Note: the PDK is modified. The flow below ran on ASAP7 with modified .lib files, in which the cells' delays, pin capacitances and power were randomly rescaled. The results are therefore not those of the original ASAP7. The other PDK files (.lef, .gds, wire RC) are unchanged.

## src/rtl/object_engine_pkg.sv

```systemverilog
// Shared constants, types and helpers for the object engine register map.
// The optional collision logic is selected with the OBJECT_ENGINE_COLLISION_EN macro.
package object_engine_pkg;

  localparam logic [1:0] OFF_GRAPHICS = 2'd0;
  localparam logic [1:0] OFF_POSX_LO  = 2'd1;
  localparam logic [1:0] OFF_CTRL     = 2'd2;
  localparam logic [1:0] OFF_MOTION   = 2'd3;

  localparam logic [5:0] ADDR_HMOVE     = 6'h20;
  localparam logic [5:0] ADDR_HMCLR     = 6'h21;
  localparam logic [5:0] ADDR_COLL_CLR  = 6'h22;
  localparam logic [5:0] ADDR_COLL_BASE = 6'h28;

  typedef enum logic [1:0] {
    WIDTH_1X = 2'd0,
    WIDTH_2X = 2'd1,
    WIDTH_4X = 2'd2,
    WIDTH_8X = 2'd3
  } width_e;

  typedef enum logic {
    SH_IDLE = 1'b0,
    SH_EMIT = 1'b1
  } shifter_state_e;

  // Pair-major packing: (0,1),(0,2)..(0,n-1),(1,2).. so (0,1) lands on bit 0.
  function automatic int pair_index(input int a, input int b, input int n);
    return (a * (2 * n - a - 1)) / 2 + (b - a - 1);
  endfunction

endpackage

```

## src/rtl/object_shifter.sv

```systemverilog
// One movable object: detects its strobe, walks the scaled 8-bit span and
// emits the selected graphics bit each pixel.
module object_shifter
  import object_engine_pkg::*;
#(
  parameter int POS_WIDTH = 10,
  parameter int H_MAX     = 858
) (
  input  logic                 raw_clk,
  input  logic                 reset,
  input  logic [POS_WIDTH-1:0] hpos,
  input  logic [POS_WIDTH-1:0] posx,
  input  logic                 enable,
  input  logic [7:0]           graphics,
  input  width_e               width,
  input  logic                 reflect,
  output logic                 pixel
);

  shifter_state_e state_q, state_n;
  logic [5:0]     cnt_q, cnt_n;
  logic [7:0]     gfx_q, gfx_n;
  width_e         width_q, width_n;
  logic           reflect_q, reflect_n;

  logic           strobe;
  logic [5:0]     span_last;
  logic [2:0]     bit_idx;
  logic [2:0]     bit_sel;

  assign strobe = enable && (hpos == posx) && (int'(posx) < H_MAX);

  always_comb begin
    span_last = 6'd7;
    bit_idx   = cnt_q[2:0];
    case (width_q)
      WIDTH_1X: begin span_last = 6'd7;  bit_idx = cnt_q[2:0]; end
      WIDTH_2X: begin span_last = 6'd15; bit_idx = cnt_q[3:1]; end
      WIDTH_4X: begin span_last = 6'd31; bit_idx = cnt_q[4:2]; end
      WIDTH_8X: begin span_last = 6'd63; bit_idx = cnt_q[5:3]; end
      default:  begin span_last = 6'd7;  bit_idx = cnt_q[2:0]; end
    endcase
  end

  always_ff @(posedge raw_clk or posedge reset) begin
    if (reset) begin
      state_q   <= SH_IDLE;
      cnt_q     <= '0;
      gfx_q     <= '0;
      width_q   <= WIDTH_1X;
      reflect_q <= 1'b0;
    end else begin
      state_q   <= state_n;
      cnt_q     <= cnt_n;
      gfx_q     <= gfx_n;
      width_q   <= width_n;
      reflect_q <= reflect_n;
    end
  end

  // A strobe always (re)starts the span and captures the look of the object.
  always_comb begin
    state_n   = state_q;
    cnt_n     = cnt_q;
    gfx_n     = gfx_q;
    width_n   = width_q;
    reflect_n = reflect_q;
    if (strobe) begin
      state_n   = SH_EMIT;
      cnt_n     = '0;
      gfx_n     = graphics;
      width_n   = width;
      reflect_n = reflect;
    end else if (state_q == SH_EMIT) begin
      if (cnt_q == span_last) begin
        state_n = SH_IDLE;
        cnt_n   = '0;
      end else begin
        cnt_n = cnt_q + 6'd1;
      end
    end
  end

  always_comb begin
    bit_sel = reflect_q ? bit_idx : (3'd7 - bit_idx);
    pixel   = 1'b0;
    if (state_q == SH_EMIT) begin
      pixel = gfx_q[bit_sel];
    end
  end

endmodule

```

## src/rtl/object_engine.sv

```systemverilog
// Object engine top: CPU register file, HMOVE position update, optional pairwise
// collision latches (OBJECT_ENGINE_COLLISION_EN) and one shifter per object.
module object_engine
  import object_engine_pkg::*;
#(
  parameter int NUM_OBJECTS = 5,
  parameter int POS_WIDTH   = 10,
  parameter int H_MAX       = 858
) (
  input  logic                   raw_clk,
  input  logic                   reset,
  input  logic                   write_enable,
  input  logic                   enable,
  input  logic [5:0]             address,
  input  logic [7:0]             data_in,
  output logic [7:0]             data_out,
  input  logic [POS_WIDTH-1:0]   hpos,
  input  logic                   line_start,
  output logic [NUM_OBJECTS-1:0] obj_value
);

  logic [7:0]           graphics_q [NUM_OBJECTS];
  logic [POS_WIDTH-1:0] posx_q     [NUM_OBJECTS];
  width_e               width_q    [NUM_OBJECTS];
  logic                 reflect_q  [NUM_OBJECTS];
  logic                 en_q       [NUM_OBJECTS];
  logic [3:0]           motion_q   [NUM_OBJECTS];

  logic                   hmove_armed;
  logic                   hmove_go;
  logic                   motion_clear;
  logic                   addr_is_obj;
  logic [2:0]             addr_obj;
  logic [1:0]             addr_off;
  logic [NUM_OBJECTS-1:0] obj_wr;
  logic [NUM_OBJECTS-1:0] posx_wr;
  logic [7:0]             rd_data;

  assign addr_obj     = address[4:2];
  assign addr_off     = address[1:0];
  assign addr_is_obj  = !address[5] && (int'(addr_obj) < NUM_OBJECTS);
  assign hmove_go     = line_start && hmove_armed;
  assign motion_clear = write_enable && (address == ADDR_HMCLR);

  function automatic logic [POS_WIDTH-1:0] wrap_add(input logic [POS_WIDTH-1:0] p,
                                                     input logic [3:0] m);
    int sum;
    sum = int'(p) + int'($signed(m));
    if (sum < 0) begin
      sum = sum + H_MAX;
    end else if (sum >= H_MAX) begin
      sum = sum - H_MAX;
    end
    return POS_WIDTH'(sum);
  endfunction

  always_comb begin
    obj_wr  = '0;
    posx_wr = '0;
    for (int i = 0; i < NUM_OBJECTS; i++) begin
      obj_wr[i]  = write_enable && addr_is_obj && (addr_obj == 3'(i));
      posx_wr[i] = obj_wr[i] && ((addr_off == OFF_POSX_LO) || (addr_off == OFF_CTRL));
    end
  end

  // An object whose position is being written this cycle skips the HMOVE step.
  always_ff @(posedge raw_clk or posedge reset) begin
    if (reset) begin
      hmove_armed <= 1'b0;
      for (int i = 0; i < NUM_OBJECTS; i++) begin
        graphics_q[i] <= '0;
        posx_q[i]     <= '0;
        width_q[i]    <= WIDTH_1X;
        reflect_q[i]  <= 1'b0;
        en_q[i]       <= 1'b0;
        motion_q[i]   <= '0;
      end
    end else begin
      if (hmove_go) begin
        hmove_armed <= 1'b0;
      end
      if (write_enable && (address == ADDR_HMOVE)) begin
        hmove_armed <= 1'b1;
      end
      for (int i = 0; i < NUM_OBJECTS; i++) begin
        if (hmove_go && !posx_wr[i]) begin
          posx_q[i] <= wrap_add(posx_q[i], motion_q[i]);
        end
        if (motion_clear) begin
          motion_q[i] <= '0;
        end
        if (obj_wr[i]) begin
          case (addr_off)
            OFF_GRAPHICS: graphics_q[i] <= data_in;
            OFF_POSX_LO:  posx_q[i][7:0] <= data_in;
            OFF_CTRL: begin
              width_q[i]                  <= width_e'(data_in[5:4]);
              reflect_q[i]                <= data_in[3];
              en_q[i]                     <= data_in[2];
              posx_q[i][POS_WIDTH-1:8]    <= data_in[POS_WIDTH-9:0];
            end
            OFF_MOTION:   motion_q[i] <= data_in[7:4];
            default: ;
          endcase
        end
      end
    end
  end

`ifdef OBJECT_ENGINE_COLLISION_EN
  localparam int NUM_PAIRS = NUM_OBJECTS * (NUM_OBJECTS - 1) / 2;

  logic [NUM_PAIRS-1:0] coll_q;
  logic [NUM_PAIRS-1:0] coll_hit;
  logic [31:0]          coll_padded;
  logic                 coll_clear;

  for (genvar ga = 0; ga < NUM_OBJECTS; ga++) begin : g_coll_a
    for (genvar gb = ga + 1; gb < NUM_OBJECTS; gb++) begin : g_coll_b
      assign coll_hit[pair_index(ga, gb, NUM_OBJECTS)] = obj_value[ga] & obj_value[gb];
    end
  end

  assign coll_clear  = write_enable && (address == ADDR_COLL_CLR);
  assign coll_padded = 32'(coll_q);

  // A hit in the clearing cycle still survives the clear.
  always_ff @(posedge raw_clk or posedge reset) begin
    if (reset) begin
      coll_q <= '0;
    end else if (coll_clear) begin
      coll_q <= coll_hit;
    end else begin
      coll_q <= coll_q | coll_hit;
    end
  end
`endif

  always_comb begin
    rd_data = 8'h00;
    if (addr_is_obj) begin
      for (int i = 0; i < NUM_OBJECTS; i++) begin
        if (addr_obj == 3'(i)) begin
          case (addr_off)
            OFF_GRAPHICS: rd_data = graphics_q[i];
            OFF_POSX_LO:  rd_data = posx_q[i][7:0];
            OFF_CTRL: begin
              rd_data = {2'b00, width_q[i], reflect_q[i], en_q[i], 2'b00};
              rd_data[POS_WIDTH-9:0] = posx_q[i][POS_WIDTH-1:8];
            end
            OFF_MOTION:   rd_data = {motion_q[i], 4'h0};
            default:      rd_data = 8'h00;
          endcase
        end
      end
    end
`ifdef OBJECT_ENGINE_COLLISION_EN
    if (address[5:2] == ADDR_COLL_BASE[5:2]) begin
      rd_data = coll_padded[address[1:0]*8 +: 8];
    end
`endif
  end

  always_ff @(posedge raw_clk or posedge reset) begin
    if (reset) begin
      data_out <= 8'h00;
    end else if (enable) begin
      data_out <= rd_data;
    end
  end

  for (genvar gi = 0; gi < NUM_OBJECTS; gi++) begin : g_obj
    object_shifter #(
      .POS_WIDTH (POS_WIDTH),
      .H_MAX     (H_MAX)
    ) u_shifter (
      .raw_clk  (raw_clk),
      .reset    (reset),
      .hpos     (hpos),
      .posx     (posx_q[gi]),
      .enable   (en_q[gi]),
      .graphics (graphics_q[gi]),
      .width    (width_q[gi]),
      .reflect  (reflect_q[gi]),
      .pixel    (obj_value[gi])
    );
  end

endmodule
```

## config.mk

```make
export PLATFORM = asap7
export DESIGN_NAME = object_engine
export DESIGN_NICKNAME = d
export VERILOG_FILES = /design/src/rtl/object_engine_pkg.sv /design/src/rtl/object_shifter.sv /design/src/rtl/object_engine.sv
export SDC_FILE = /design/constraint.sdc
export NUM_CORES = 1
export LEC_CHECK = 0
export BUFFER_PORTS_ARGS = -buffer_cell BUFx4_ASAP7_75t_R
export CORE_AREA = 1.2 1.2 22.4 22.6
export CORNER = TC
export CTS_CLUSTER_SIZE = 10
export DETAILED_ROUTE_END_ITERATION = 8
export DIE_AREA = 0 0 23.6 23.8
export PLACE_DENSITY = 0.89
export SYNTH_ARGS = -nofsm -noshare
export SYNTH_HDL_FRONTEND = slang
export SYNTH_SLANG_ARGS = --single-unit
export TC_NLDM_LIB_FILES = /design/modified/asap7sc7p5t_AO_RVT_TT_nldm_211120.lib /design/modified/asap7sc7p5t_INVBUF_RVT_TT_nldm_220122.lib /design/modified/asap7sc7p5t_OA_RVT_TT_nldm_211120.lib /design/modified/asap7sc7p5t_SIMPLE_RVT_TT_nldm_211120.lib /design/modified/asap7sc7p5t_SEQ_RVT_TT_nldm_220123.lib
```

## constraint.sdc

```tcl
# times in ps, capacitances in fF
create_clock -name raw_clk -period 1490 [get_ports raw_clk]
set_input_delay 149 -clock raw_clk [delete_from_list [all_inputs] [get_ports raw_clk]]
set_output_delay 149 -clock raw_clk [all_outputs]
set_load 10 [all_outputs]
```

## asap7_excerpts/config.mk

```make
# From asap7/config.mk (excerpt)
# The design's config.mk overrides what is set with ?=.
export DONT_USE_CELLS          = *x1p*_ASAP7* *xp*_ASAP7*
export DONT_USE_CELLS          += SDF* ICG*
export IO_PLACER_H             ?= M4
export IO_PLACER_V             ?= M5
export MIN_ROUTING_LAYER       ?= M2
export MIN_CLK_ROUTING_LAYER   ?= M4
export MAX_ROUTING_LAYER       ?= M7
```

## asap7_excerpts/tech.lef

```lef
# From asap7/lef/asap7_tech_1x_201209.lef (excerpt)
LAYER M2
  TYPE ROUTING ;
  DIRECTION HORIZONTAL ;
  WIDTH 0.018 ;
  PITCH 0.045 0.036 ;
END M2
LAYER M3
  TYPE ROUTING ;
  DIRECTION VERTICAL ;
  PITCH 0.036 ;
  WIDTH 0.018 ;
END M3
LAYER M4
  TYPE ROUTING ;
  DIRECTION HORIZONTAL ;
  PITCH 0.048 ;
  WIDTH 0.024 ;
END M4
LAYER M5
  TYPE ROUTING ;
  DIRECTION VERTICAL ;
  PITCH 0.048 ;
  WIDTH 0.024 ;
END M5
LAYER M6
  TYPE ROUTING ;
  DIRECTION HORIZONTAL ;
  PITCH 0.064 ;
  WIDTH 0.032 ;
END M6
LAYER M7
  TYPE ROUTING ;
  DIRECTION VERTICAL ;
  PITCH 0.064 ;
  WIDTH 0.032 ;
  TYPE ROUTING ;
  DIRECTION VERTICAL ;
END M7
# From asap7/lef/asap7sc7p5t_28_R_1x_220121a.lef (excerpt)
SITE asap7sc7p5t
  CLASS CORE ;
  SIZE 0.054 BY 0.270 ;
END asap7sc7p5t
```

## asap7_excerpts/setRC.tcl

```tcl
# From asap7/setRC.tcl (excerpt)
# Resistance in kohm and capacitance in fF, per um of wire. Final timing uses extracted values instead.
set_layer_rc -layer M2 -resistance 4.62311E-02 -capacitance 1.84542E-01
set_layer_rc -layer M3 -resistance 3.63251E-02 -capacitance 1.53955E-01
set_layer_rc -layer M4 -resistance 2.03083E-02 -capacitance 1.89434E-01
set_layer_rc -layer M5 -resistance 1.93005E-02 -capacitance 1.71593E-01
set_layer_rc -layer M6 -resistance 1.18619E-02 -capacitance 1.76146E-01
set_layer_rc -layer M7 -resistance 1.25311E-02 -capacitance 1.47030E-01
set_wire_rc -signal -resistance 3.23151E-02 -capacitance 1.73323E-01
set_wire_rc -clock -resistance 5.13971E-02 -capacitance 1.44549E-01
```

## asap7_excerpts/modified/cells.lib

```liberty
/* Modified .lib (not the original ASAP7 values) */
/* Excerpt of the modified library that the flow read. It holds, for a selection of cell families,
   the type with the most instances after synthesis of the first run. Some cells of the worst setup
   path after layout of the first run are included. Some of that path's arcs have their delay table,
   with only the index points near the path's slews and loads. Of an arc's conditions, only those
   that set its delay on the path are kept. The other tables are samples, cut to their first index
   points. Units and nominal conditions, the same in each file, are given once. Everything else is
   left out. */
/* /design/modified/asap7sc7p5t_AO_RVT_TT_nldm_211120.lib (modified) */
library (asap7sc7p5t_AO_RVT_TT_nldm_211120) {
  delay_model : table_lookup;
  capacitive_load_unit (1,ff);
  leakage_power_unit : "1pW";
  time_unit : "1ps";
  voltage_unit : "1V";
  nom_voltage : 0.7;
  lu_table_template (delay_template_7x7_x1) {
    variable_1 : input_net_transition;
    variable_2 : total_output_net_capacitance;
  }
  cell (AO21x1_ASAP7_75t_R) {
    area : 0.08748;
    leakage_power () {
      value : 188.066;
    }
    pin (Y) {
      direction : output;
      function : "(A1 * A2) + (B)";
      timing () {
        related_pin : "A2";
        timing_sense : positive_unate;
        timing_type : combinational;
        cell_rise (delay_template_7x7_x1) {
          index_1 ("10, 20");
          index_2 ("0.72, 1.44, 2.88");
          values ( \
            "27.8604, 32.8682, 41.9982", \
            "32.2591, 37.2487, 46.4181" \
          );
        }
      }
    }
    pin (A1) {
      direction : input;
      capacitance : 0.544905;
    }
    pin (A2) {
      direction : input;
      capacitance : 0.55862;
    }
    pin (B) {
      direction : input;
      capacitance : 0.559322;
    }
  }
}
/* /design/modified/asap7sc7p5t_INVBUF_RVT_TT_nldm_220122.lib (modified) */
library (asap7sc7p5t_INVBUF_RVT_TT_nldm_211120) {
  lu_table_template (delay_template_7x7_x1) {
    variable_1 : input_net_transition;
    variable_2 : total_output_net_capacitance;
  }
  cell (BUFx2_ASAP7_75t_R) {
    area : 0.0729;
    leakage_power () {
      value : 162.347;
    }
    pin (Y) {
      direction : output;
      function : "A";
    }
    pin (A) {
      direction : input;
      capacitance : 0.65182;
    }
  }
  cell (BUFx4_ASAP7_75t_R) {
    area : 0.10206;
    pin (Y) {
      direction : output;
      function : "A";
      timing () {
        related_pin : "A";
        timing_sense : positive_unate;
        timing_type : combinational;
        cell_rise (delay_template_7x7_x1) {
          index_1 ("10, 20, 40");
          index_2 ("5.76, 11.52");
          values ( \
            "47.6306, 58.0524", \
            "53.1123, 63.6637", \
            "63.8594, 74.4588" \
          );
        }
      }
    }
    pin (A) {
      direction : input;
      capacitance : 0.657276;
    }
  }
  cell (INVx1_ASAP7_75t_R) {
    area : 0.04374;
    leakage_power () {
      value : 58.321;
    }
    pin (Y) {
      direction : output;
      function : "!A";
      timing () {
        related_pin : "A";
        timing_sense : negative_unate;
        timing_type : combinational;
        cell_fall (delay_template_7x7_x1) {
          index_1 ("5, 10, 20, 40");
          index_2 ("0.72, 1.44");
          values ( \
            "9.72839, 13.6019", \
            "12.4951, 16.4586", \
            "16.3719, 21.6664", \
            "21.4958, 28.8726" \
          );
        }
      }
    }
    pin (A) {
      direction : input;
      capacitance : 0.551736;
    }
  }
}
/* /design/modified/asap7sc7p5t_OA_RVT_TT_nldm_211120.lib (modified) */
library (asap7sc7p5t_OA_RVT_TT_nldm_211120) {
  lu_table_template (delay_template_7x7_x1) {
    variable_1 : input_net_transition;
    variable_2 : total_output_net_capacitance;
  }
  power_lut_template (power_template_7x7_x1) {
    variable_1 : input_transition_time;
    variable_2 : total_output_net_capacitance;
  }
  cell (OA211x2_ASAP7_75t_R) {
    area : 0.11664;
    pin (Y) {
      direction : output;
      function : "(A1 * B * C) + (A2 * B * C)";
      timing () {
        related_pin : "B";
        timing_sense : positive_unate;
        timing_type : combinational;
        when : "(A1 * !A2 * C)";
        cell_rise (delay_template_7x7_x1) {
          index_1 ("10, 20, 40");
          index_2 ("1.44, 2.88");
          values ( \
            "34.0731, 39.0849", \
            "36.9672, 41.9766", \
            "42.683, 47.6001" \
          );
        }
      }
    }
    pin (A1) {
      direction : input;
      capacitance : 0.449045;
    }
    pin (A2) {
      direction : input;
      capacitance : 0.475555;
    }
    pin (B) {
      direction : input;
      capacitance : 0.362307;
    }
    pin (C) {
      direction : input;
      capacitance : 0.372098;
    }
  }
  cell (OA21x2_ASAP7_75t_R) {
    area : 0.10206;
    leakage_power () {
      value : 248.951;
    }
    pin (Y) {
      direction : output;
      function : "(A1 * B) + (A2 * B)";
      internal_power () {
        related_pin : "B";
        when : "(!A1 * A2)";
        rise_power (power_template_7x7_x1) {
          index_1 ("5, 10");
          index_2 ("1.44, 2.88, 5.76");
          values ( \
            "0.164767, 0.172729, 0.180807", \
            "0.161254, 0.168976, 0.177261" \
          );
        }
      }
    }
    pin (A1) {
      direction : input;
      capacitance : 0.510309;
    }
    pin (A2) {
      direction : input;
      capacitance : 0.5381;
    }
    pin (B) {
      direction : input;
      capacitance : 0.526842;
    }
  }
}
/* /design/modified/asap7sc7p5t_SIMPLE_RVT_TT_nldm_211120.lib (modified) */
library (asap7sc7p5t_SIMPLE_RVT_TT_nldm_211120) {
  lu_table_template (delay_template_7x7_x1) {
    variable_1 : input_net_transition;
    variable_2 : total_output_net_capacitance;
  }
  power_lut_template (power_template_7x7_x1) {
    variable_1 : input_transition_time;
    variable_2 : total_output_net_capacitance;
  }
  cell (AND3x1_ASAP7_75t_R) {
    area : 0.08748;
    leakage_power () {
      value : 170.284;
    }
    pin (Y) {
      direction : output;
      function : "(A * B * C)";
      timing () {
        related_pin : "A";
        timing_sense : positive_unate;
        timing_type : combinational;
        cell_rise (delay_template_7x7_x1) {
          index_1 ("5, 10");
          index_2 ("0.72, 1.44");
          values ( \
            "30.2264, 35.4461", \
            "32.0146, 37.2996" \
          );
        }
      }
    }
    pin (A) {
      direction : input;
      capacitance : 0.660526;
    }
    pin (B) {
      direction : input;
      capacitance : 0.619377;
    }
    pin (C) {
      direction : input;
      capacitance : 0.618565;
    }
  }
  cell (MAJx2_ASAP7_75t_R) {
    area : 0.13122;
    leakage_power () {
      value : 214.339;
    }
    pin (Y) {
      direction : output;
      function : "(A * B) + (A * C) + (B * C)";
      timing () {
        related_pin : "A";
        timing_sense : positive_unate;
        timing_type : combinational;
        cell_rise (delay_template_7x7_x1) {
          index_1 ("5, 10");
          index_2 ("1.44, 2.88");
          values ( \
            "39.4698, 46.4736", \
            "42.1565, 49.1464" \
          );
        }
      }
    }
    pin (A) {
      direction : input;
      capacitance : 0.501999;
    }
    pin (B) {
      direction : input;
      capacitance : 0.947276;
    }
    pin (C) {
      direction : input;
      capacitance : 0.805568;
    }
  }
  cell (NAND2x1_ASAP7_75t_R) {
    area : 0.08748;
    leakage_power () {
      value : 121.343;
    }
    pin (Y) {
      direction : output;
      function : "(!A) + (!B)";
      timing () {
        related_pin : "B";
        timing_sense : negative_unate;
        timing_type : combinational;
        cell_rise (delay_template_7x7_x1) {
          index_1 ("10, 20, 40, 80, 160");
          index_2 ("0.72, 1.44");
          values ( \
            "13.5155, 17.5142", \
            "17.7002, 22.3173", \
            "23.6419, 29.9414", \
            "32.1231, 40.8263", \
            "44.5499, 56.2476" \
          );
        }
      }
    }
    pin (A) {
      direction : input;
      capacitance : 1.21793;
    }
    pin (B) {
      direction : input;
      capacitance : 1.21811;
    }
  }
  cell (NOR2x1_ASAP7_75t_R) {
    area : 0.08748;
    leakage_power () {
      value : 97.6547;
    }
    pin (Y) {
      direction : output;
      function : "(!A * !B)";
      timing () {
        related_pin : "A";
        timing_sense : negative_unate;
        timing_type : combinational;
        cell_rise (delay_template_7x7_x1) {
          index_1 ("5, 10");
          index_2 ("0.72, 1.44");
          values ( \
            "17.5677, 22.8784", \
            "20.4138, 25.7664" \
          );
        }
      }
    }
    pin (A) {
      direction : input;
      capacitance : 0.991346;
    }
    pin (B) {
      direction : input;
      capacitance : 1.00701;
    }
  }
  cell (OR3x1_ASAP7_75t_R) {
    area : 0.08748;
    leakage_power () {
      value : 157.071;
    }
    pin (Y) {
      direction : output;
      function : "(A) + (B) + (C)";
      timing () {
        related_pin : "C";
        timing_sense : positive_unate;
        timing_type : combinational;
        cell_fall (delay_template_7x7_x1) {
          index_1 ("10, 20");
          index_2 ("0.72, 1.44");
          values ( \
            "56.6943, 63.7081", \
            "60.7669, 67.7709" \
          );
        }
      }
    }
    pin (A) {
      direction : input;
      capacitance : 0.485037;
    }
    pin (B) {
      direction : input;
      capacitance : 0.453511;
    }
    pin (C) {
      direction : input;
      capacitance : 0.453745;
    }
  }
  cell (TIEHIx1_ASAP7_75t_R) {
    area : 0.04374;
    leakage_power () {
      value : 1.51692;
    }
    pin (H) {
      direction : output;
      function : "1";
    }
  }
  cell (XNOR2x2_ASAP7_75t_R) {
    area : 0.16038;
    leakage_power () {
      value : 288.575;
    }
    pin (Y) {
      direction : output;
      function : "(A * B) + (!A * !B)";
      timing () {
        related_pin : "B";
        timing_sense : negative_unate;
        timing_type : combinational;
        when : "!A";
        cell_fall (delay_template_7x7_x1) {
          index_1 ("20, 40, 80");
          index_2 ("5.76, 11.52");
          values ( \
            "52.1257, 63.3374", \
            "56.3919, 67.6043", \
            "62.4793, 73.6448" \
          );
        }
      }
      internal_power () {
        related_pin : "B";
        when : "!A";
        rise_power (power_template_7x7_x1) {
          index_1 ("5, 10, 20");
          index_2 ("1.44, 2.88");
          values ( \
            "0.377062, 0.383097", \
            "0.374014, 0.379799", \
            "0.369525, 0.37531" \
          );
        }
      }
    }
    pin (A) {
      direction : input;
      capacitance : 1.00183;
    }
    pin (B) {
      direction : input;
      capacitance : 0.968558;
    }
  }
}
/* /design/modified/asap7sc7p5t_SEQ_RVT_TT_nldm_220123.lib (modified) */
library (asap7sc7p5t_SEQ_RVT_TT_nldm_220123) {
  lu_table_template (delay_template_7x7) {
    variable_1 : input_net_transition;
    variable_2 : total_output_net_capacitance;
  }
  power_lut_template (passive_power_template_7x1) {
    variable_1 : input_transition_time;
  }
  cell (DFFASRHQNx1_ASAP7_75t_R) {
    area : 0.37908;
    leakage_power () {
      value : 424.176;
    }
    pin (QN) {
      direction : output;
      function : "IQN";
      timing () {
        related_pin : "CLK";
        timing_sense : non_unate;
        timing_type : rising_edge;
        cell_fall (delay_template_7x7) {
          index_1 ("20, 40, 80");
          index_2 ("2.88, 5.76, 11.52");
          values ( \
            "102.675, 121.748, 152.45", \
            "110.723, 129.801, 160.525", \
            "122.396, 141.48, 172.209" \
          );
        }
      }
    }
    pin (CLK) {
      direction : input;
      capacitance : 0.569366;
      internal_power () {
        when : "(!D * !RESETN * !SETN * !QN)";
        rise_power (passive_power_template_7x1) {
          index_1 ("5, 10, 20");
          values ( \
            "0.352458, 0.348623, 0.342181" \
          );
        }
      }
    }
    pin (D) {
      direction : input;
      capacitance : 0.690865;
    }
    pin (RESETN) {
      direction : input;
      capacitance : 0.909942;
    }
    pin (SETN) {
      direction : input;
      capacitance : 1.32772;
    }
    ff (IQN,IQNN) {
      clear : "!SETN";
      clocked_on : "CLK";
      next_state : "!D";
      preset : "!RESETN";
    }
  }
}
```

(results with the modified .lib)
# The excerpt's cells in the synthesized netlist of the first run
# cell count total_area_um2
set synth_cells_by_type {}
lappend synth_cells_by_type {DFFASRHQNx1 229 86.809}
lappend synth_cells_by_type {OA21x2 220 22.453}
lappend synth_cells_by_type {INVx1 219 9.579}
lappend synth_cells_by_type {NAND2x1 212 18.546}
lappend synth_cells_by_type {BUFx2 129 9.404}
lappend synth_cells_by_type {XNOR2x2 125 20.048}
lappend synth_cells_by_type {AO21x1 121 10.585}
lappend synth_cells_by_type {OR3x1 98 8.573}
lappend synth_cells_by_type {OA211x2 95 11.081}
lappend synth_cells_by_type {AND3x1 79 6.911}
lappend synth_cells_by_type {NOR2x1 58 5.074}
lappend synth_cells_by_type {MAJx2 7 0.919}
lappend synth_cells_by_type {TIEHIx1 1 0.044}
lappend synth_cells_by_type {{other types (30)} 465 55.943}
lappend synth_cells_by_type {total 2058 265.968}

# Cell delays on the worst setup path of the routed design of the first run
# Loads are pin plus wire capacitance. Wire resistance can move a delay away from a plain table lookup.
dict set report layout_launch {
  path_kind {reg-to-output}
  launch_clk_at_ps 195.0
}
# cell pins edge_in_out wire_delay_in_ps in_slew_ps fanout load_fF cell_delay_ps t_out_ps
set layout_path_arcs {}
lappend layout_path_arcs {DFFASRHQNx1 {CLK to QN} {rise to fall} 0.0 29.8 13 11.15 153.8 348.8}
lappend layout_path_arcs {NAND2x1 {B to Y} {fall to rise} 1.2 134.3 1 0.62 39.1 389.1}
lappend layout_path_arcs {OA21x2 {B to Y} {rise to rise} 0.0 41.8 2 1.39 35.6 424.8}
lappend layout_path_arcs {AO21x1 {A2 to Y} {rise to rise} 0.1 19.4 1 1.22 35.4 460.2}
lappend layout_path_arcs {XNOR2x2 {B to Y} {rise to fall} 0.1 24.6 7 6.19 53.4 513.8}
lappend layout_path_arcs {NAND2x1 {B to Y} {fall to rise} 1.0 32.8 1 0.55 20.1 534.9}
lappend layout_path_arcs {OA211x2 {B to Y} {rise to rise} 0.0 29.6 1 0.59 36.8 571.7}
lappend layout_path_arcs {INVx1 {A to Y} {rise to fall} 0.0 13.2 1 0.45 12.1 583.8}
lappend layout_path_arcs {OA211x2 {B to Y} {fall to fall} 0.0 11.1 1 0.63 42.2 626.1}
lappend layout_path_arcs {OR3x1 {C to Y} {fall to fall} 0.1 15.3 1 0.90 60.5 686.7}
lappend layout_path_arcs {INVx1 {A to Y} {fall to rise} 0.1 29.2 1 0.82 22.8 709.7}
lappend layout_path_arcs {BUFx4 {A to Y} {rise to rise} 0.1 24.9 1 10.12 63.3 773.0}
dict set report layout_path_end {
  t_arrival_ps 773.9
  required_time_ps 1341.0
  setup_slack_ps 567.1
}

(results with the modified .lib)
==> results of run 1 <==
## sequential cells by signal (all words and copies together) (netlist names), 5 cells and up
| name | count |
|---|---|
| reflect_q | 5 |
| graphics_q | 40 |
| g_obj.u_shifter.cnt_q | 30 |
| posx_q | 50 |
| width_q | 10 |
| g_obj.u_shifter.width_q | 10 |
| g_obj.u_shifter.gfx_q | 40 |
| motion_q | 20 |
| en_q | 5 |
| g_obj.u_shifter.reflect_q | 5 |
| data_out | 8 |
| g_obj.u_shifter.state_q | 5 |
## critical path: cells and delay by family (launching register included)
kind,cells,cell delay [ps]
buffers and inverters,3,98
XOR/XNOR,1,53
AND/OR/NAND/NOR,3,120
flip-flops,1,154
AO/OA/AOI/OAI,4,150
## stage by stage
stage               util [%]  cell area [um2]  instances
floorplan                  -            275.9       2286
global placement       61.99            275.7       2359
detailed placement     61.99            275.7       2359
CTS                    63.40            281.9       2406
global route           63.40            281.9       2406
finish                 63.40            281.9       2406
## placed cells by master, fill, tap and decap left out, types with 7 or more instances in the layout
master         n
OA21x2       220
AOI21x1       23
AO21x1       121
AND3x1        79
MAJx2          7
XNOR2x2      125
BUFx8         26
NOR3x1         8
OAI21x1       65
OA211x2       95
OR2x2         49
OA22x2        29
OR5x1         20
AOI211x1       9
OAI22x1       11
BUFx4         44
AO221x1       11
NOR2x1        58
OR4x1         19
AND5x1         9
TIEHIx1      229
AND4x1        28
INVx1        224
AO32x1        17
AND2x2        75
DFFASRHQNx1  229
BUFx3         18
NAND2x1      212
OR3x1         98
XOR2x2        25
AO22x1        14
## area by class of cell
| type | count | share of cell area [%] |
|---|---|---|
| clock inverter | 16 | 0.4396 |
| tie | 229 | 3.553 |
| sequential | 229 | 30.79 |
| inverter | 220 | 3.434 |
| multi-input combinational | 1465 | 56.30 |
| timing repair buffer | 62 | 2.146 |
| tap | 156 | 1.614 |
| clock buffer | 29 | 1.722 |
## metal layers
metal  track usage, %  part of all wire (%)  wire length, um  vias up
M7                  0                     0                0        -
M2              30.23                    32             1896    10980
M5              2.192                   2.6              159        4
M4              2.867                    16              947      155
M1                  -                     -                -     7208
M6                  0                 0.083                5        0
M3              25.89                    50             2997     1811
## how the worst max path moves through the flow
stage | from | endpoint | slack, ps | cells after the start
2_1_floorplan | reset | data_out[0] | 92 | 1
3_3_place_gp | address[4] | posx_q[22] | 653 | 9
3_5_place_dp | motion_q[0] | posx_q[3] | 634 | 12
4_1_cts | g_obj[4].u_shifter.width_q[1] | obj_value[4] | 562 | 11
5_1_grt | g_obj[4].u_shifter.width_q[1] | obj_value[4] | 531 | 10
6_report | g_obj[4].u_shifter.width_q[1] | obj_value[4] | 567 | 11
## timing repair
action                                 CTS  global route
endpoints found under the hold margin    5             0
hold buffers                             2             0
setup endpoints to repair                0             0
gates resized for setup                  0             0
## power by group
group          switching (W)  internal [W]  total [W]  leakage [nW]
sequential         0.0000933      0.000290   0.000384          64.3
clock              0.0000767     0.0000591   0.000136          8.94
combinational       0.000296      0.000346   0.000642           227
total               0.000466      0.000695    0.00116           300
## logic make-up after synthesis
group	share of synthesized area, %
xor+xnor	9.111
buf+inv	7.675
simple gates	22.86
flops	32.64
fa+ha+maj	0.7291
compound gates	26.97
other cells	0.01645
==> impl_results.md, run 1 <==
- Synthesis-to-finish area growth: 5.992%
- Max_cap viols: 0
- GR Overflow Total: 0
- Final WL: 6.006 mm
- Post-Synthesis Cell Area: 266.0 um2
- Worst hold path startpoint: line_start
- RSZ-0062 raised after global routing: false
- Leakage: 300.1 nW
- Slew HR: 15.68%
- First-pass GRT wire length: 9.263 mm
- Placement Setup Slack: 633.9 ps
- Number of global-route vias before repair: 17,420
- Antenna-violating nets left: 0
- Power Total: 0.001162 W
- ANT cells: 0
- Peak supply drop: 1885 uV
- Crit. End Element: output port
- Slowest Stage Delay on Critical Path: 154 ps
- FP Rows: 78
- Top-count cell post-synth: DFFASRHQNx1
- Synthesized flop and latch total: 229
- Vias per inst: 8.379
- Skew-Pair Late Insertion Delay: 196 ps
- End of the worst hold path: hmove_armed
- Worst setup SP type: register
- DRT Pass-1 Iters: 4
- Htree depth: 1
- Clk slew on worst S/H paths: 30 ps
- Worst-path maximum fanout: 13
- Pin count of the biggest net entering global routing: 64
- Final setup margin: 567.1 ps
- Fmax: 1084 MHz
- DIE HEIGHT: 23.80 um
- Clock Tree Root: BUFx4
- Fillers: 2,119
- Post-CTS Setup Repair Bufs: 0
- R2R Path End: posx_q[48]
- Multi-input logic area: 158.7 um2
- Core area: 444.7 um2
- Hold path cells: 3
- Final setup fails: 0
- Library cells used by synthesis: 43
- Buffers on Ports: 41
- Top FF cell, synth: DFFASRHQNx1
- Fin crit period: 922.9 ps
- Post-synth top area share: 32.64%
- Final Hold Viols: 0
- Initial DRC count: 761
- Placer Congestion: 0.6090
- Count of final max-slew check failures: 0
- Clk buf depth: 3
- CTS tree: built
- Period utilization: 61.94%
- Skew final: 16.32 ps
- Final nets: 2,270
- Reg2reg setup slack: 620 ps
- Clock sink count: 229
- Worst Hold Class: in -> reg
- Outcome: finished clean
- Synth top area cells: DFFASRHQNx1, OA21x2, XNOR2x2
- I/O pins: 42
- Worst hold slack: 7.308 ps
- Residual DRC: 0
- Die Span X: 23.60 um
- WS Path Type: reg -> out
- Worst path cell trace: NAND2x1 -> OA21x2 -> AO21x1 -> XNOR2x2 -> NAND2x1 -> OA211x2 -> INVx1 -> OA211x2 -> OR3x1 -> INVx1 -> BUFx4
- Die area: 561.7 um2
- Worst reg2reg path depth: 10
- Worst path slowest cell: DFFASRHQNx1
- Initial core utilization: 59.81%
- Total GRT Usage: 12.54%
- Leading area contributor after synthesis: DFFASRHQNx1
- Power Dens Cells: 4121 nW/um2
- CP arrival: 774 ps
- Fin Setup TNS: 0 ps
- Sequential share of the synthesized area: 32.64%
- Slew @ Worst Pin: 269.8 ps
- Layout cell share with drive strength beyond 1: 33.11%
- Syn_area_per_cell: 0.1292 um2
- Synth top cells by count: DFFASRHQNx1, OA21x2, INVx1
- Number of synthesis warnings: 1
- Worst reg2reg startpoint: motion_q[19]
- FF/Latch Area: 86.81 um2
- Via count: 20,160
- Wire per inst: 2.496 um
- CTS buffer count: 29
- Synth async-reset ratio: 100.0%
- HPWL Detailed: 4.350 mm
- Required time of the worst setup path: 1341 ps
- Synthesized instance count: 2,058
Power figures use the tool's default switching activity.
==> inputs of run 2 (changes only) <==
ABC_AREA = 1   (was default)
CORE_AREA = 1.2 1.2 22.5 22.7   (was 1.2 1.2 22.4 22.6)
DIE_AREA = 0 0 23.7 23.9   (was 0 0 23.6 23.8)
clock period = 890 ps   (was 1490 ps; I/O delays follow)
(results with the modified .lib)
==> run 2 against run 1 <==
Effect of this change:
- cell count increased by 5.9%
- combinational power increased by 110%
- sequential share of layout area decreased by 0.95 points
- total power increased by 87%
- sequential cell count unchanged
- cell area increased by 3.2%
- register-to-register slack got worse by 550 ps
- non-clock buffer count increased by 14
- die area increased by 0.85%
- routed wire length increased by 3.2%
- area after synthesis increased by 0.53%
- critical endpoint unchanged
- highest routed layer is now M7
==> impl_results.md, run 2 <==
- Outcome: finished clean
- Clk slew on worst S/H paths: 23 ps (-7 ps)
- Fmax: 1170 MHz
- FP Rows: 79 (+1.3%)
- Skew final: 20.19 ps (+3.875 ps)
- Pin count of the biggest net entering global routing: 73 (+14%)
- Power Dens Cells: 7472 nW/um2 (+81%)
- Synthesized flop and latch total: 229 (unchanged)
- First-pass GRT wire length: 9.519 mm (+2.8%)
- M3 WL: 3.162 mm (+5.5%)
- Fin Setup TNS: 0 ps (unchanged)
- Synthesis-to-finish area growth: 8.796%
- Die Span X: 23.70 um (+0.42%)
- Sequential share of the synthesized area: 32.47% (-0.17 points)
- Top-count cell post-synth: INVx1
- Synth top area cells: DFFASRHQNx1, XOR2x2, AO21x1
- Final Hold Viols: 0 (unchanged)
- Initial DRC count: 544 (-29%)
- ANT cells: 0 (unchanged)
- Clock Tree Root: BUFx8
- Final WL: 6.198 mm (+3.2%)
- Clock sink count: 229 (unchanged)
- Number of synthesis warnings: 1 (unchanged)
- Post-synth top area share: 32.47% (-0.17 points)
- Power Total: 0.002173 W (+87%)
- Flip-flop count of the largest register after layout: 50 (unchanged)
- Placer Congestion: 0.6438 (+5.7%)
- Crit. End Element: output port
- M2 Wirelength: 1.881 mm (-0.79%)
- Max_cap viols: 0 (unchanged)
- Skew-Pair Late Insertion Delay: 180 ps (-16 ps)
- Total GRT Usage: 12.94% (+0.40 points)
- Clk buf depth: 3 (unchanged)
- CP arrival: 765 ps (-9 ps)
- Fin crit period: 854.4 ps
- Antenna-violating nets left: 0 (unchanged)
- Post-Synthesis Cell Area: 267.4 um2 (+0.53%)
- Via count: 20,280 (+0.60%)
- Synthesized instance count: 2,146 (+4.3%)
- Final nets: 2,423 (+6.7%)
- CTS buffer count: 26 (-10%)
- DRT Pass-1 Iters: 4 (unchanged)
- Worst-path maximum fanout: 9 (-4)
- Layout cell share with drive strength beyond 1: 22.14% (-11 points)
- Library cells used by synthesis: 43 (unchanged)
- Worst setup SP type: register
- Wire per inst: 2.433 um (-2.5%)
- Residual DRC: 0 (unchanged)
- DIE HEIGHT: 23.90 um (+0.42%)
- Count of final max-slew check failures: 0 (unchanged)
- GR Overflow Total: 0 (unchanged)
- Period utilization: 96.00%
- Top FF cell, synth: DFFASRHQNx1
- WL M4: 987 um (+4.2%)
- Vias per inst: 7.963 (-5.0%)
- Top Registers: posx_q (50), g_obj.u_shifter.gfx_q (40), graphics_q (40)
- Buffers on Ports: 41 (unchanged)
- Leakage: 307.3 nW (+2.4%)
- HPWL Detailed: 4.539 mm (+4.3%)
- Leading area contributor after synthesis: DFFASRHQNx1
- Htree depth: 1 (unchanged)
- Slew @ Worst Pin: 264.0 ps (-5.775 ps)
- I/O pins: 42 (unchanged)
- Commonest non-fill, non-tap cell in the layout: INVx1
- Peak supply drop: 4042 uV (+110%)
- Syn_area_per_cell: 0.1246 um2 (-3.6%)
- Largest register by flop count: posx_q
- CTS tree: built
- Most frequent cells in the layout: INVx1, DFFASRHQNx1, TIEHIx1
- Required time of the worst setup path: 801 ps (-540 ps)
- RSZ-0062 raised after global routing: false
- Synth top cells by count: INVx1, DFFASRHQNx1, AO21x1
- WS Path Type: reg -> out
- Worst Hold Class: in -> reg
- Fillers: 2,124 (+0.24%)
- Slew HR: 17.49% (+1.8 points)
- Die area: 566.4 um2 (+0.85%)
- Final setup fails: 0 (unchanged)
- Number of global-route vias before repair: 18,170 (+4.3%)
- Synth async-reset ratio: 100.0% (unchanged)
- Initial core utilization: 59.07% (-0.75 points)
- Core area: 452.7 um2 (+1.8%)
==> run 2: repair_timing <==
item                       4_1_cts  5_1_grt
resized for setup                0        2
setup endpoints to repair        0        7
hold endpoints to repair        90        0
hold buffers                    11        0
setup buffers                    0        4
==> run 2: kinds of logic (layout without fill, tap and decap cells) <==
kind of cell    count (synthesis)  count (layout)  share of synthesized area (%)
compound gates                654             654                          26.82
simple gates                  584             584                          20.01
buf+inv                       488             503                          9.183
flops                         229             229                          32.47
xor+xnor                      185             185                          11.11
fa+ha+maj                       5               5                         0.3817
other cells                     1             229                        0.01636
==> run 2: path summary, 6_finish.rpt <==
path	start	endpoint	slack [ps]	depth (start not counted)
setup / recovery	g_obj[4].u_shifter.width_q[1]	obj_value[4]	36	10
setup reg to reg	posx_q[30]	posx_q[31]	72	14
hold reg to reg	g_obj[3].u_shifter.gfx_q[6]	g_obj[3].u_shifter.gfx_q[6]	80	1
hold / removal	data_in[2]	en_q[0]	7	3
min in group asynchronous	reset	g_obj[3].u_shifter.state_q	15	4
max in group asynchronous	reset	g_obj[1].u_shifter.gfx_q[2]	630	5
==> run 2: worst max-delay path, stage by stage, from the launching register on <==
cell	delay (ps)
DFFASRHQNx1	131
INVx1	73
AND3x1	51
AO21x1	33
AOI21x1	21
XOR2x2	57
AO21x1	41
AOI21x1	17
OR3x1	63
AND3x1	31
BUFx4	63
==> run 2: cell type report <==
class                   count  area, um2  share of cell area [%]
multi-input cells        1428      156.0                   53.62
flip-flops and latches    229      86.81                   29.84
inverters                 399      17.85                   6.135
tie cells                 229      10.02                   3.443
clock buffers              26      7.902                   2.717
repair buffers             76      7.261                   2.496
well taps                 158      4.607                   1.584
clock inverters             2     0.4811                  0.1654
==> run 2: where the power goes <==
group / internal, W / switching, W
Clock: 0.000172 / 0.000146
Combinational: 0.000599 / 0.000737
Sequential: 0.000425 / 0.0000934
==> run 2: routing by layer <==
layer  track usage (%)  part of all wire, %
M2               29.07                   30
M3               27.92                   51
M4               3.715                   16
M5               2.138                  2.4
M6                   0                 0.21
M7                   0                0.016
==> run 2: stage by stage <==
step | util, % | worst slack, ps | instances | cell area (um2) | hold WS, ps
after floorplan | - | 40.41 | 2374 | 277.4 | 76.41
after global placement | 62.15 | 36.36 | 2504 | 281.3 | 80.29
after detailed placement | 62.15 | 23.30 | 2504 | 281.3 | 81.62
after CTS | 64.18 | 0.8341 | 2543 | 290.5 | 0.9152
after global routing | 64.26 | 15.45 | 2547 | 290.9 | 2.239
final | 64.26 | 35.61 | 2547 | 290.9 | 7.160
==> inputs of run 3 (changes only) <==
CORE_AREA = 1.2 1.2 22.8 23   (was 1.2 1.2 22.5 22.7)
DIE_AREA = 0 0 24 24.2   (was 0 0 23.7 23.9)
PLACE_DENSITY = 0.9   (was 0.89)
clock period = 690 ps   (was 890 ps; I/O delays follow)
(results with the modified .lib)
==> run 3 against run 2 <==
Effect of this change:
- the flow now finishes with violations (negative setup slack)
- register-to-register slack got worse by 140 ps
- sequential power increased by 27%
- count of clock-buffer cells in the layout unchanged
- critical path type unchanged
- highest routed layer unchanged
==> impl_results.md, run 3 (synthesis results as in run 2) <==
- Switching share of power: 44.44% (-0.49 points)
- Clock Tree Root: BUFx8
- Fin crit period: 771.5 ps
- DIE HEIGHT: 24.20 um (+1.3%)
- DRT Pass-1 Iters: 5 (+1)
- HPWL Detailed: 4.609 mm (+1.5%)
- Fin Setup TNS: -1027 ps (-1027 ps)
- I/O pins: 42 (unchanged)
- Most crowded layer after global routing: M2
- M2 global-route usage: 28.65% (-0.42 points)
- Combinational group share of total power: 65.0% (+3.5 points)
- Fillers: 1,997 (-6.0%)
- Area after DPL: 287.0 um2 (+2.0%)
- Initial core utilization: 57.45% (-1.6 points)
- Most frequent cells in the layout: INVx1, DFFASRHQNx1, TIEHIx1
- Residual DRC: 0 (unchanged)
- Final Cell Area: 303.9 um2 (+4.5%)
- Count of final max-slew check failures: 0 (unchanged)
- Crit. End Element: output port
- Slew HR: 20.91% (+3.4 points)
- Reg2reg setup slack: -66 ps (-138 ps)
- Vias per inst: 7.906 (-0.71%)
- Worst Hold Class: in -> reg
- ANT cells: 0 (unchanged)
- Failing checks: negative setup slack
- Core area: 465.4 um2 (+2.8%)
- WS Path Type: reg -> out
- Flip-flop count of the largest register after layout: 50 (unchanged)
- Total GRT Usage: 12.98% (+0.043 points)
- RSZ-0062 raised after global routing: true
- CTS buffer count: 26 (unchanged)
- Final Util: 65.31% (+1.0 points)
- FP Rows: 80 (+1.3%)
- Slew @ Worst Pin: 253.1 ps (-10.95 ps)
- Die area: 580.8 um2 (+2.5%)
- GR Overflow Total: 0 (unchanged)
- Final WL: 6.457 mm (+4.2%)
- Clk pwr share: 13.5% (-1.2 points)
- Placer Congestion: 0.6500 (+0.96%)
- Max_cap viols: 0 (unchanged)
- Htree depth: 1 (unchanged)
- CP arrival: 702 ps (-63 ps)
- First-pass GRT wire length: 9.927 mm (+4.3%)
- GRT M3 Usage: 28.25% (+0.33 points)
- Largest delay contributor family on the critical path: compound AO/OA/AOI/OAI gates
- Psw: 0.001357 W (+39%)
- Peak supply drop: 6195 uV (+53%)
- Final setup margin: -81.47 ps (-117.1 ps)
- Final Hold Viols: 0 (unchanged)
- Commonest non-fill, non-tap cell in the layout: INVx1
- Antenna-violating nets left: 0 (unchanged)
- Synthesis-to-finish area growth: 13.68%
- M4 Use GR: 3.474% (-0.24 points)
- Placed Cells: 2,562 (+2.3%)
- Final setup fails: 37 (+37)
- Via count: 21,130 (+4.2%)
- Final nets: 2,546 (+5.1%)
- Number of global-route vias before repair: 18,710 (+3.0%)
- Clock sink count: 229 (unchanged)
- Flop pwr share: 21.5% (-2.4 points)
- Layout cell share with drive strength beyond 1: 27.63% (+5.5 points)
- Power Dens Cells: 10,040 nW/um2 (+34%)
- Worst path cell trace: INVx1 -> NAND2x1 -> OA211x2 -> AOI221x1 -> XOR2x2 -> AO21x1 -> OAI22x1 -> NAND2x1 -> OA211x2 -> BUFx6f
- Required time of the worst setup path: 621 ps (-180 ps)
- Buf+Inv Stages, Crit Path: 2 (unchanged)
- Leakage: 332.0 nW (+8.0%)
- Initial DRC count: 696 (+28%)
- Worst-path maximum fanout: 7 (-2)
- Top Registers: posx_q (50), g_obj.u_shifter.gfx_q (40), graphics_q (40)
- Clk slew on worst S/H paths: 23 ps (about the same)
- Outcome: complete, but fails checks
- Slowest Stage Delay on Critical Path: 130 ps (about the same)
- Internal: 0.001696 W (+42%)
- Worst setup SP type: register
- Pin count of the biggest net entering global routing: 74 (+1.4%)
- Largest register by flop count: posx_q
- Buffers on Ports: 41 (unchanged)
- Fmax: 1296 MHz
- Worst path slowest cell: DFFASRHQNx1
- Wire per inst: 2.417 um (-0.69%)
- Die Span X: 24 um (+1.3%)
- Clk buf depth: 3 (unchanged)
- Skew final: 19.90 ps (-0.2961 ps)
- Period utilization: 111.8%
- Non-filler cells, final: 2,672 (+4.9%)
- CTS tree: built
- Skew-Pair Late Insertion Delay: 181 ps (about the same)
==> run 3: path summary, 6_finish.rpt <==
| check | end | from | depth (start not counted) |
|---|---|---|---|
| min in group asynchronous | g_obj[3].u_shifter.state_q | reset | 5 |
| max in group asynchronous | g_obj[2].u_shifter.gfx_q[0] | reset | 6 |
| max reg2reg | posx_q[43] | motion_q[16] | 14 |
| min | posx_q[40] | data_in[0] | 3 |
| max | obj_value[1] | g_obj[1].u_shifter.width_q[1] | 10 |
| min reg2reg | g_obj[3].u_shifter.gfx_q[3] | g_obj[3].u_shifter.gfx_q[3] | 1 |
==> run 3: layout make-up <==
type / instances / area, um2 / share of cell area, %
clock buffers: 26 / 7.902 / 2.600
clock inverters: 2 / 0.4811 / 0.1583
inverters: 399 / 18.31 / 6.025
multi-input cells: 1430 / 157.4 / 51.79
flip-flops and latches: 229 / 86.81 / 28.56
well taps: 160 / 4.666 / 1.535
tie cells: 229 / 10.02 / 3.295
repair buffers: 197 / 18.34 / 6.034
==> run 3: worst reg2reg max path, stage delays in order (launching register included) <==
cell         delay [ps]
DFFASRHQNx1          95
NOR2x1               42
FAx1                136
INVx1                65
NOR2x1               63
NOR2x2               49
NAND2x2              22
AOI21x1              31
OAI21x1              22
OAI21x1              52
BUFx6f               56
NAND2x1              16
XNOR2x2              30
AO21x1               36
OAI21x1              14
==> run 3: repair_timing <==
action                     in CTS  in global routing
gates resized for setup        39                 15
setup buffers                  31                 25
hold endpoints to repair      156                  2
cloned                          2                  0
setup endpoints to repair      41                 47
pin swaps                      56                 46
hold buffers                   23                  1
==> run 3: through the flow <==
step           power [W]  hold WS (ps)  setup slack (ps)
3_5_place_dp    0.002443         80.89            -48.82
6_report        0.003053         6.216            -81.47
3_3_place_gp    0.002409         80.64            -30.61
4_1_cts         0.002921        0.8196            -105.1
2_1_floorplan   0.002220         62.89            -133.2
5_1_grt         0.003133        0.9708            -100.6
==> run 3: power groups by stage <==
stage / combinational (W) / sequential (W) / clock [W]
2_1_floorplan: 0.00156 / 0.000656 / 0
3_3_place_gp: 0.00175 / 0.000664 / 0
3_5_place_dp: 0.00178 / 0.000667 / 0
4_1_cts: 0.00186 / 0.000654 / 0.000411
5_1_grt: 0.00204 / 0.000662 / 0.000427
6_report: 0.00198 / 0.000657 / 0.000413
==> run 3: layer usage <==
| metal | wire, um | share of wire, % |
|---|---|---|
| M7 | 11 | 0.17 |
| M6 | 8 | 0.12 |
| M5 | 165 | 2.6 |
| M4 | 1036 | 16 |
| M3 | 3329 | 52 |
| M2 | 1905 | 30 |
